==> config.mk <==
export PLATFORM = asap7
export DESIGN_NAME = mpi_eth_stimulator
export DESIGN_NICKNAME = d
export VERILOG_FILES = /design/src/rtl/mpi_eth_stimulator.sv
export SDC_FILE = /design/constraint.sdc
export NUM_CORES = 1
export LEC_CHECK = 0
export BUFFER_PORTS_ARGS = -buffer_cell BUFx3_ASAP7_75t_R
export CORE_UTILIZATION = 58
export CORNER = BC
export CTS_CLUSTER_DIAMETER = 50
export CTS_CLUSTER_SIZE = 8
export DETAILED_ROUTE_END_ITERATION = 8
export GPL_TIMING_DRIVEN = 1
export PLACE_DENSITY = 0.95
export REMOVE_ABC_BUFFERS = 1
export SKIP_CTS_REPAIR_TIMING = 1
export SYNTH_ARGS = -nofsm -noshare
export SYNTH_HDL_FRONTEND = slang
export SYNTH_SLANG_ARGS = --single-unit
export TNS_END_PERCENT = 1
==> constraint.sdc <==
# times in ps, capacitances in fF
create_clock -name clk -period 460 [get_ports clk]
set_input_delay 92 -clock clk [delete_from_list [all_inputs] [get_ports clk]]
set_output_delay 92 -clock clk [all_outputs]
set_load 1 [all_outputs]
==> src/rtl/mpi_eth_stimulator.sv <==
// MPI-over-Ethernet traffic generator and reply checker: sends NUM_PKTS tagged
// messages on a 64-bit AXI-Stream and checks each loopback reply beat by beat.
module mpi_eth_stimulator #(
    parameter int unsigned NUM_PKTS      = 4,
    parameter int unsigned PAYLOAD_BYTES = 60,
    parameter logic [7:0]  SRC_RANK      = 8'h01,
    parameter logic [7:0]  DEST_RANK     = 8'h02,
    parameter int unsigned START_DELAY   = 16,
    parameter int unsigned GAP_CYCLES    = 4,
    parameter bit          RX_THROTTLE   = 1'b0,
    parameter int unsigned TIMEOUT       = 4096
) (
    input  logic        clk,
    input  logic        aux_resetn,
    output logic [63:0] stream_out_DATA,
    output logic [7:0]  stream_out_KEEP,
    output logic        stream_out_LAST,
    output logic        stream_out_VALID,
    input  logic        stream_out_READY,
    input  logic [63:0] stream_in_DATA,
    input  logic [7:0]  stream_in_KEEP,
    input  logic        stream_in_LAST,
    input  logic        stream_in_VALID,
    output logic        stream_in_READY,
    output logic        done,
    output logic        pass,
    output logic [15:0] err_count,
    output logic [15:0] rx_pkt_count
);

    localparam int unsigned NUM_BEATS = (PAYLOAD_BYTES + 7) / 8;
    localparam int unsigned REM_BYTES = PAYLOAD_BYTES % 8;
    localparam logic [7:0]  LAST_KEEP = (REM_BYTES == 0) ? 8'hFF : 8'((1 << REM_BYTES) - 1);

    typedef enum logic [2:0] {S_WAIT, S_HDR, S_PAY, S_GAP, S_TXDONE} tx_state_t;

    tx_state_t   state_q, state_d;
    logic [31:0] cnt_q, cnt_d;
    logic [15:0] tag_q, tag_d;
    logic [15:0] beat_q, beat_d;
    logic        en_q, en_d;
    logic [1:0]  thr_q, thr_d;
    logic [15:0] rx_beat_q, rx_beat_d;
    logic        resync_q, resync_d;
    logic [15:0] err_q, err_d;
    logic [15:0] pkt_q, pkt_d;
    logic        done_q, done_d;
    logic        timed_out_q, timed_out_d;
    logic        pass_q, pass_d;

    logic        timeout_hit;
    logic        rx_fire;
    logic        beat_err;
    logic        exp_last;
    logic [63:0] exp_data;
    logic [7:0]  exp_keep;

    // TX sequencer; beat contents decode straight from registered state so
    // they cannot change while a stalled beat waits for READY.
    always_comb begin
        state_d          = state_q;
        cnt_d            = cnt_q;
        tag_d            = tag_q;
        beat_d           = beat_q;
        stream_out_DATA  = '0;
        stream_out_KEEP  = '0;
        stream_out_LAST  = 1'b0;
        stream_out_VALID = 1'b0;
        case (state_q)
            S_WAIT, S_GAP: begin
                if (cnt_q + 32'd1 >= ((state_q == S_WAIT) ? START_DELAY : GAP_CYCLES)) begin
                    state_d = S_HDR;
                    cnt_d   = '0;
                end else begin
                    cnt_d = cnt_q + 32'd1;
                end
            end
            S_HDR: begin
                stream_out_VALID = 1'b1;
                stream_out_KEEP  = 8'hFF;
                stream_out_DATA  = {DEST_RANK, SRC_RANK, 16'(PAYLOAD_BYTES), tag_q, 16'hA5A5};
                if (stream_out_READY) begin
                    state_d = S_PAY;
                    beat_d  = '0;
                end
            end
            S_PAY: begin
                stream_out_VALID = 1'b1;
                stream_out_LAST  = (beat_q == 16'(NUM_BEATS - 1));
                stream_out_KEEP  = stream_out_LAST ? LAST_KEEP : 8'hFF;
                stream_out_DATA  = {16'hDA7A, tag_q, 16'h0000, beat_q};
                if (stream_out_READY) begin
                    if (stream_out_LAST) begin
                        beat_d = '0;
                        cnt_d  = '0;
                        if (tag_q == 16'(NUM_PKTS - 1)) begin
                            state_d = S_TXDONE;
                        end else begin
                            state_d = S_GAP;
                            tag_d   = tag_q + 16'd1;
                        end
                    end else begin
                        beat_d = beat_q + 16'd1;
                    end
                end
            end
            S_TXDONE: begin
                if (!done_q) cnt_d = cnt_q + 32'd1;
            end
            default: state_d = S_WAIT;
        endcase
    end

    assign timeout_hit     = (state_q == S_TXDONE) && !done_q && (cnt_q + 32'd1 >= TIMEOUT);
    assign stream_in_READY = en_q & ~(RX_THROTTLE & (thr_q == 2'd3));
    assign rx_fire         = stream_in_VALID & stream_in_READY;

    // Reply checker; rx_beat_q = 0 is the header, k > 0 is payload beat k-1.
    always_comb begin
        en_d        = 1'b1;
        thr_d       = thr_q + 2'd1;
        rx_beat_d   = rx_beat_q;
        resync_d    = resync_q;
        err_d       = err_q;
        pkt_d       = pkt_q;
        beat_err    = 1'b0;
        exp_last    = (rx_beat_q == 16'(NUM_BEATS));
        exp_keep    = 8'hFF;
        exp_data    = {SRC_RANK, DEST_RANK, 16'(PAYLOAD_BYTES), pkt_q, 16'hA5A5};
        if (rx_beat_q != 16'd0) begin
            exp_data = {16'hDA7A, pkt_q, 16'h0000, 16'(rx_beat_q - 16'd1)};
            exp_keep = exp_last ? LAST_KEEP : 8'hFF;
        end
        if (rx_fire) begin
            if (done_q) begin
                beat_err = 1'b1;
            end else if (resync_q) begin
                if (stream_in_LAST) begin
                    resync_d  = 1'b0;
                    rx_beat_d = '0;
                end
            end else begin
                beat_err = (stream_in_DATA != exp_data) || (stream_in_KEEP != exp_keep) ||
                           (stream_in_LAST != exp_last);
                if (stream_in_LAST) begin
                    rx_beat_d = '0;
                end else if (exp_last) begin
                    resync_d  = 1'b1;
                    rx_beat_d = '0;
                end else begin
                    rx_beat_d = rx_beat_q + 16'd1;
                end
            end
            if (stream_in_LAST) pkt_d = pkt_q + 16'd1;
        end
        if (beat_err && (err_q != 16'hFFFF)) err_d = err_q + 16'd1;
        done_d      = done_q | (pkt_d == 16'(NUM_PKTS)) | timeout_hit;
        timed_out_d = timed_out_q | (timeout_hit & (pkt_d != 16'(NUM_PKTS)));
        pass_d      = done_d & ~timed_out_d & (err_d == 16'd0);
    end

    always_ff @(posedge clk or negedge aux_resetn) begin
        if (!aux_resetn) begin
            state_q     <= S_WAIT;
            cnt_q       <= '0;
            tag_q       <= '0;
            beat_q      <= '0;
            en_q        <= 1'b0;
            thr_q       <= '0;
            rx_beat_q   <= '0;
            resync_q    <= 1'b0;
            err_q       <= '0;
            pkt_q       <= '0;
            done_q      <= 1'b0;
            timed_out_q <= 1'b0;
            pass_q      <= 1'b0;
        end else begin
            state_q     <= state_d;
            cnt_q       <= cnt_d;
            tag_q       <= tag_d;
            beat_q      <= beat_d;
            en_q        <= en_d;
            thr_q       <= thr_d;
            rx_beat_q   <= rx_beat_d;
            resync_q    <= resync_d;
            err_q       <= err_d;
            pkt_q       <= pkt_d;
            done_q      <= done_d;
            timed_out_q <= timed_out_d;
            pass_q      <= pass_d;
        end
    end

    assign done         = done_q;
    assign pass         = pass_q;
    assign err_count    = err_q;
    assign rx_pkt_count = pkt_q;

endmodule

* Word-level counts from Yosys, hierarchy flattened *
Index checks and enable logic that the tools add are counted.
Widths: inputs -> output; s select.

cells by class
  add/subtract/negate cells = 7
  order comparisons = 2
  equality and inequality tests = 19
  mux-type cells = 38
  bitwise operators = 11
  reduce and logical (&&, ||, !) cells = 19

operators with widths
  cell                   number
  $mux 16                10
  $mux 32                4
  $pmux 64 s2            1
  $pmux 32 s3            1
  $add 16x1->16 const B  5
  $mux 64                1
  $ne 64x64->1           1
  $add 32x1->32 const B  1
  $eq 16x3->1 const B    2
  $ge 32x13->1 const B   1
  $ge 32x5->1            1
  $pmux 16 s2            1
  $mux 8                 3
  $eq 16x2->1 const B    1
  $eq 16x4->1 const B    1
  $logic_not 16->1       1
  $ne 16x16->1 const B   1
  $ne 16x3->1 const B    1
  $pmux 8 s2             1
  $reduce_bool 16->1     1
  $sub 16x1->16 const B  1
  $mux 3                 5
  $ne 2x2->1 const B     6
  $pmux 3 s4             1
  other kinds (21)       44

storage, ports and cells
  bits in registers = 120
  input port bits = 77
  output and inout bits = 109
  logic and storage cells = 108

* Logic depth before layout (Yosys ltp) *
  depth after elaboration = 13
  gate-level depth with buffers = 16
  gate-level depth less buffers = 11

* Worst setup path before layout *
OpenSTA, ideal clock, no wires.

  path kind = input to register
  start = input port stream_in_LAST
  end = register rx_beat_q[15]
  arrival = 399.9 ps
  setup slack = 45.5 ps
  stages on the path = 12
  path buffers = 1
  cells stage by stage = BUFx2 > NOR2x1 > OR5x1 > OR3x1 > OR3x1 > OR3x1 > OR3x1 > OR3x1 > OR3x1 > OR3x1 > XOR2x2 > AND2x2

on the way
  word-level cells in the longest chain between the ends = 2

RTL lines
  what                                                                 RTL line  RTL
  start: declaration                                                   22        input logic stream_in_LAST,
  $ne 2x2->1 (no source line) / $mux 16 (equally long branches)        --
  $reduce_and 3->1 (no source line) / $mux 16 (equally long branches)  --
  end signal: assignment                                               184       rx_beat_q <= rx_beat_d;
  end: declaration                                                     43        logic [15:0] rx_beat_q, rx_beat_d;

Several ways; a longest one is shown, not always the timed one.
A chain may end at the register's enable or synchronous reset.

* Worst setup path in the final report *
  start = register rx_beat_q[10]
  end = register pass_q (netlist: pass)

on the way
  word-level cells in the longest chain between the ends = 13

RTL lines
  what                                                   RTL line  RTL
  branches (longest 5 deep; another with $sub 16x1->16)  --
  $logic_or 1x1->1 (*)                                   143       beat_err = (stream_in_DATA != exp_data) || (stream_in_KEEP != exp_keep) ||
  $mux 1 (*)                                             137       end else if (resync_q) begin
  $mux 1 (*)                                             135       if (done_q) begin
  $mux 1 (*)                                             134       if (rx_fire) begin
  $logic_and 1x1->1 (*)                                  156       if (beat_err && (err_q != 16'hFFFF)) err_d = err_q + 16'd1;
  $mux 16 (*)                                            156
  $logic_not 16->1 (*)                                   159       pass_d = done_d & ~timed_out_d & (err_d == 16'd0);
  $and 1x1->1 (*)                                        159
  via pass_d                                             49        logic pass_q, pass_d;
  end signal: assignment                                 190       pass_q <= pass_d;
  end: declaration                                       49

Mark *: on every way through the listed nets, which the timed path passes.

==> results.sh <==
export IMPL_placed_area_um2=150.0
export IMPL_avgSynthCellArea_um2=0.1307
export IMPL_fillCellCount=1034
export IMPL_cts_tree="built"
export IMPL_synth_seq_area_share_pct=34.84
export IMPL_hold_class="input pin to flop"
export IMPL_gp_congestion=0.6390
export IMPL_min_period_ps=442.4
export IMPL_syn_area_um2=130.5
export IMPL_rsz0062_at_grt="no"
export IMPL_detail_route_antenna_nets=0
export IMPL_rows=55
export IMPL_fp_dieH_um=17.00
export IMPL_grt_use_total_pct=12.10
export IMPL_end_kind="flop"
export IMPL_first_pass_iters=4
export IMPL_htreeDepth=4
export IMPL_coreArea_um2=222.1
export IMPL_max_slew_margin_pct=28.86
export IMPL_grt_pass1_wl_um=4603
export IMPL_ys_flop_type="DFFASRHQNx1"
export IMPL_p_leak_nw=89.91
export IMPL_die_area_um2=289.1
export IMPL_final_cells=1382
export IMPL_hold_ws_ps=41.12
export IMPL_internal_power_mw=1.018
export IMPL_synth_most_common_cell="DFFASRHQNx1"
export IMPL_worst_pin_slew_ps=227.6
export IMPL_drtIter0Drc=224
export IMPL_hpwlAfterDp_um=2193
export IMPL_maxCapViolations=0
export IMPL_fin_area_um2=156.0
export IMPL_worstPathArrival_ps=491
export IMPL_area_delta_synth_final_pct=19.51
export IMPL_irDropWorstVdd_v=0.004980
export IMPL_cp_start_kind="flop"
export IMPL_post_place_ws_ps=17.77
export IMPL_fp_dieW_um=17.00
export IMPL_io_buffers=180
export IMPL_clk_pin_slew_ps=12
export IMPL_clock_path_buffers=2
export IMPL_max_freq_ghz=2.260
export IMPL_sw_frac_of_total_pct=38.16
export IMPL_final_nets=1336
export IMPL_io_pins=186
export IMPL_fin_setup_tns_ps=0
export IMPL_comb_power_share_pct=46.3
export IMPL_root_buffer="BUFx4"
export IMPL_final_util_pct=70.24
export IMPL_wl_um=2924
export IMPL_p_switching_mw=0.6283
export IMPL_fin_crit_sh_pct=96.18
export IMPL_p_clk_share_pct=27.9
export IMPL_total_power_mw=1.646
export IMPL_synth_cells=999
export IMPL_status="finished, final reports clean"
export IMPL_final_seq_area_um2=45.49
export IMPL_initial_core_util_pct=58.77
export IMPL_setup_worst_path_class="flop to flop"
export IMPL_setup_viol=0
export IMPL_synth_top_area_share_pct=34.84
export IMPL_grt_max_degree=86
export IMPL_m3_usage_pct=24.95
export IMPL_drive_above_1_share_pct=33.88
export IMPL_cts_buffers=17
export IMPL_grt_use_m2_pct=26.86
export IMPL_ys_async_sr_fraction_pct=100.0
export IMPL_num_vias=10559
export IMPL_grt_remaining_overflow=0
export IMPL_top_usage_layer="M2"
export IMPL_grt_pass1_vias=9752
export IMPL_fin_ws_ps=17.59
export IMPL_place_inst=1350
export IMPL_clkSinkCount=120
export IMPL_synthTopCellsByArea="DFFASRHQNx1, XNOR2x2, OR3x1"
export IMPL_power_density_nw_per_um2=10550
export IMPL_insertion_delay_ps=64
export IMPL_worstPathMaxFanout=16
export IMPL_p_seq_share_pct=25.7
export IMPL_fin_skew_ps=5.832
export IMPL_wire_per_inst_um=2.116
export IMPL_final_hold_violation_count=0
export IMPL_use_m4_pct=4.001
export IMPL_ys_ff_latch=120
export IMPL_diodes=0
export IMPL_finalMaxSlewViolations=0
export IMPL_ys_warn_count=1
export IMPL_ys_types=43
export IMPL_yosys_area_top_type="DFFASRHQNx1"
export IMPL_vias_per_cell=7.640
export IMPL_crit_required_ps=508
export IMPL_ys_top_cells_by_count="DFFASRHQNx1, INVx1, OR3x1"
export IMPL_multi_input_area_um2=73.70
export IMPL_drc_errors=0
==> power groups by stage <==
stage | logic [mW] | registers [mW] | clock network [mW]
2_1_floorplan | 0.496 | 0.417 | 0
3_3_place_gp | 0.751 | 0.427 | 0
3_5_place_dp | 0.758 | 0.428 | 0
4_1_cts | 0.762 | 0.422 | 0.461
5_1_grt | 0.795 | 0.427 | 0.476
6_report | 0.763 | 0.424 | 0.460
==> logic make-up (layout without fill, tap and decap cells) <==
kind of cell,Yosys count,after routing,share of synthesized area (%)
flip-flops,120,120,34.84
other,2,126,0.06701
buffers and inverters,188,337,8.633
AO/OA/AOI/OAI,202,202,17.78
AND/OR/NAND/NOR,417,417,30.08
XOR/XNOR,70,70,8.600
==> flip-flops by register name (all words and copies together), names as in the netlist, 3 cells and up <==
signal / count
rx_pkt_count: 16
beat_q: 16
rx_beat_q: 16
cnt_q: 32
err_count: 16
tag_q: 16
state_q: 3
==> area by class of cell <==
cell class	instances	share of cell area, %
clock buffers	20	2.570
clock inverters	12	1.308
inverters	107	3.000
multi-input cells	689	47.24
flip-flops and latches	120	29.16
well taps	110	2.056
tie cells	126	3.532
repair buffers	198	11.14
==> worst paths after layout <==
path	from	end	slack [ps]	cells past startpoint
min	stream_in_LAST	rx_beat_q[0]	41	2
min in group asynchronous	aux_resetn	cnt_q[11]	64	1
max reg2reg	rx_beat_q[10]	pass	18	12
max in group asynchronous	aux_resetn	rx_pkt_count[11]	317	2
max	rx_beat_q[10]	pass	18	12
min reg2reg	cnt_q[18]	cnt_q[18]	43	1
==> per-layer routing <==
metal,vias to the layer above,wire length (µm)
M1,3852,-
M2,5647,918
M3,940,1464
M4,120,426
M5,0,114
M6,0,0
M7,-,0
==> critical path: stages (launching register included) <==
cell and delay, ps:
DFFASRHQNx1 54, AND4x1 42, AND4x1 52, BUFx3 31, AOI21x1 9, OA21x2 20, OR5x1 32, OR5x1 37
OR3x2 44, AND5x1 33, XNOR2x2 23, AND5x1 29, AND2x4 15
==> placed cells by master, fill, tap and decap left out, types with 5 or more instances in the layout <==
| cell | instances |
|---|---|
| AND2x2 | 35 |
| AND3x1 | 51 |
| AND4x1 | 30 |
| AND5x1 | 15 |
| AO21x1 | 48 |
| AO32x1 | 7 |
| AOI21x1 | 19 |
| BUFx10 | 16 |
| BUFx3 | 197 |
| DFFASRHQNx1 | 120 |
| INVx1 | 107 |
| INVx5 | 5 |
| NAND2x1 | 54 |
| NOR2x1 | 56 |
| OA211x2 | 9 |
| OA21x2 | 38 |
| OAI21x1 | 51 |
| OAI22x1 | 6 |
| OR2x2 | 34 |
| OR3x1 | 71 |
| OR4x1 | 42 |
| OR5x1 | 19 |
| TIEHIx1 | 121 |
| TIELOx1 | 5 |
| XNOR2x2 | 45 |
| XOR2x2 | 25 |
No activity file was read; power rests on OpenSTA's default activity.
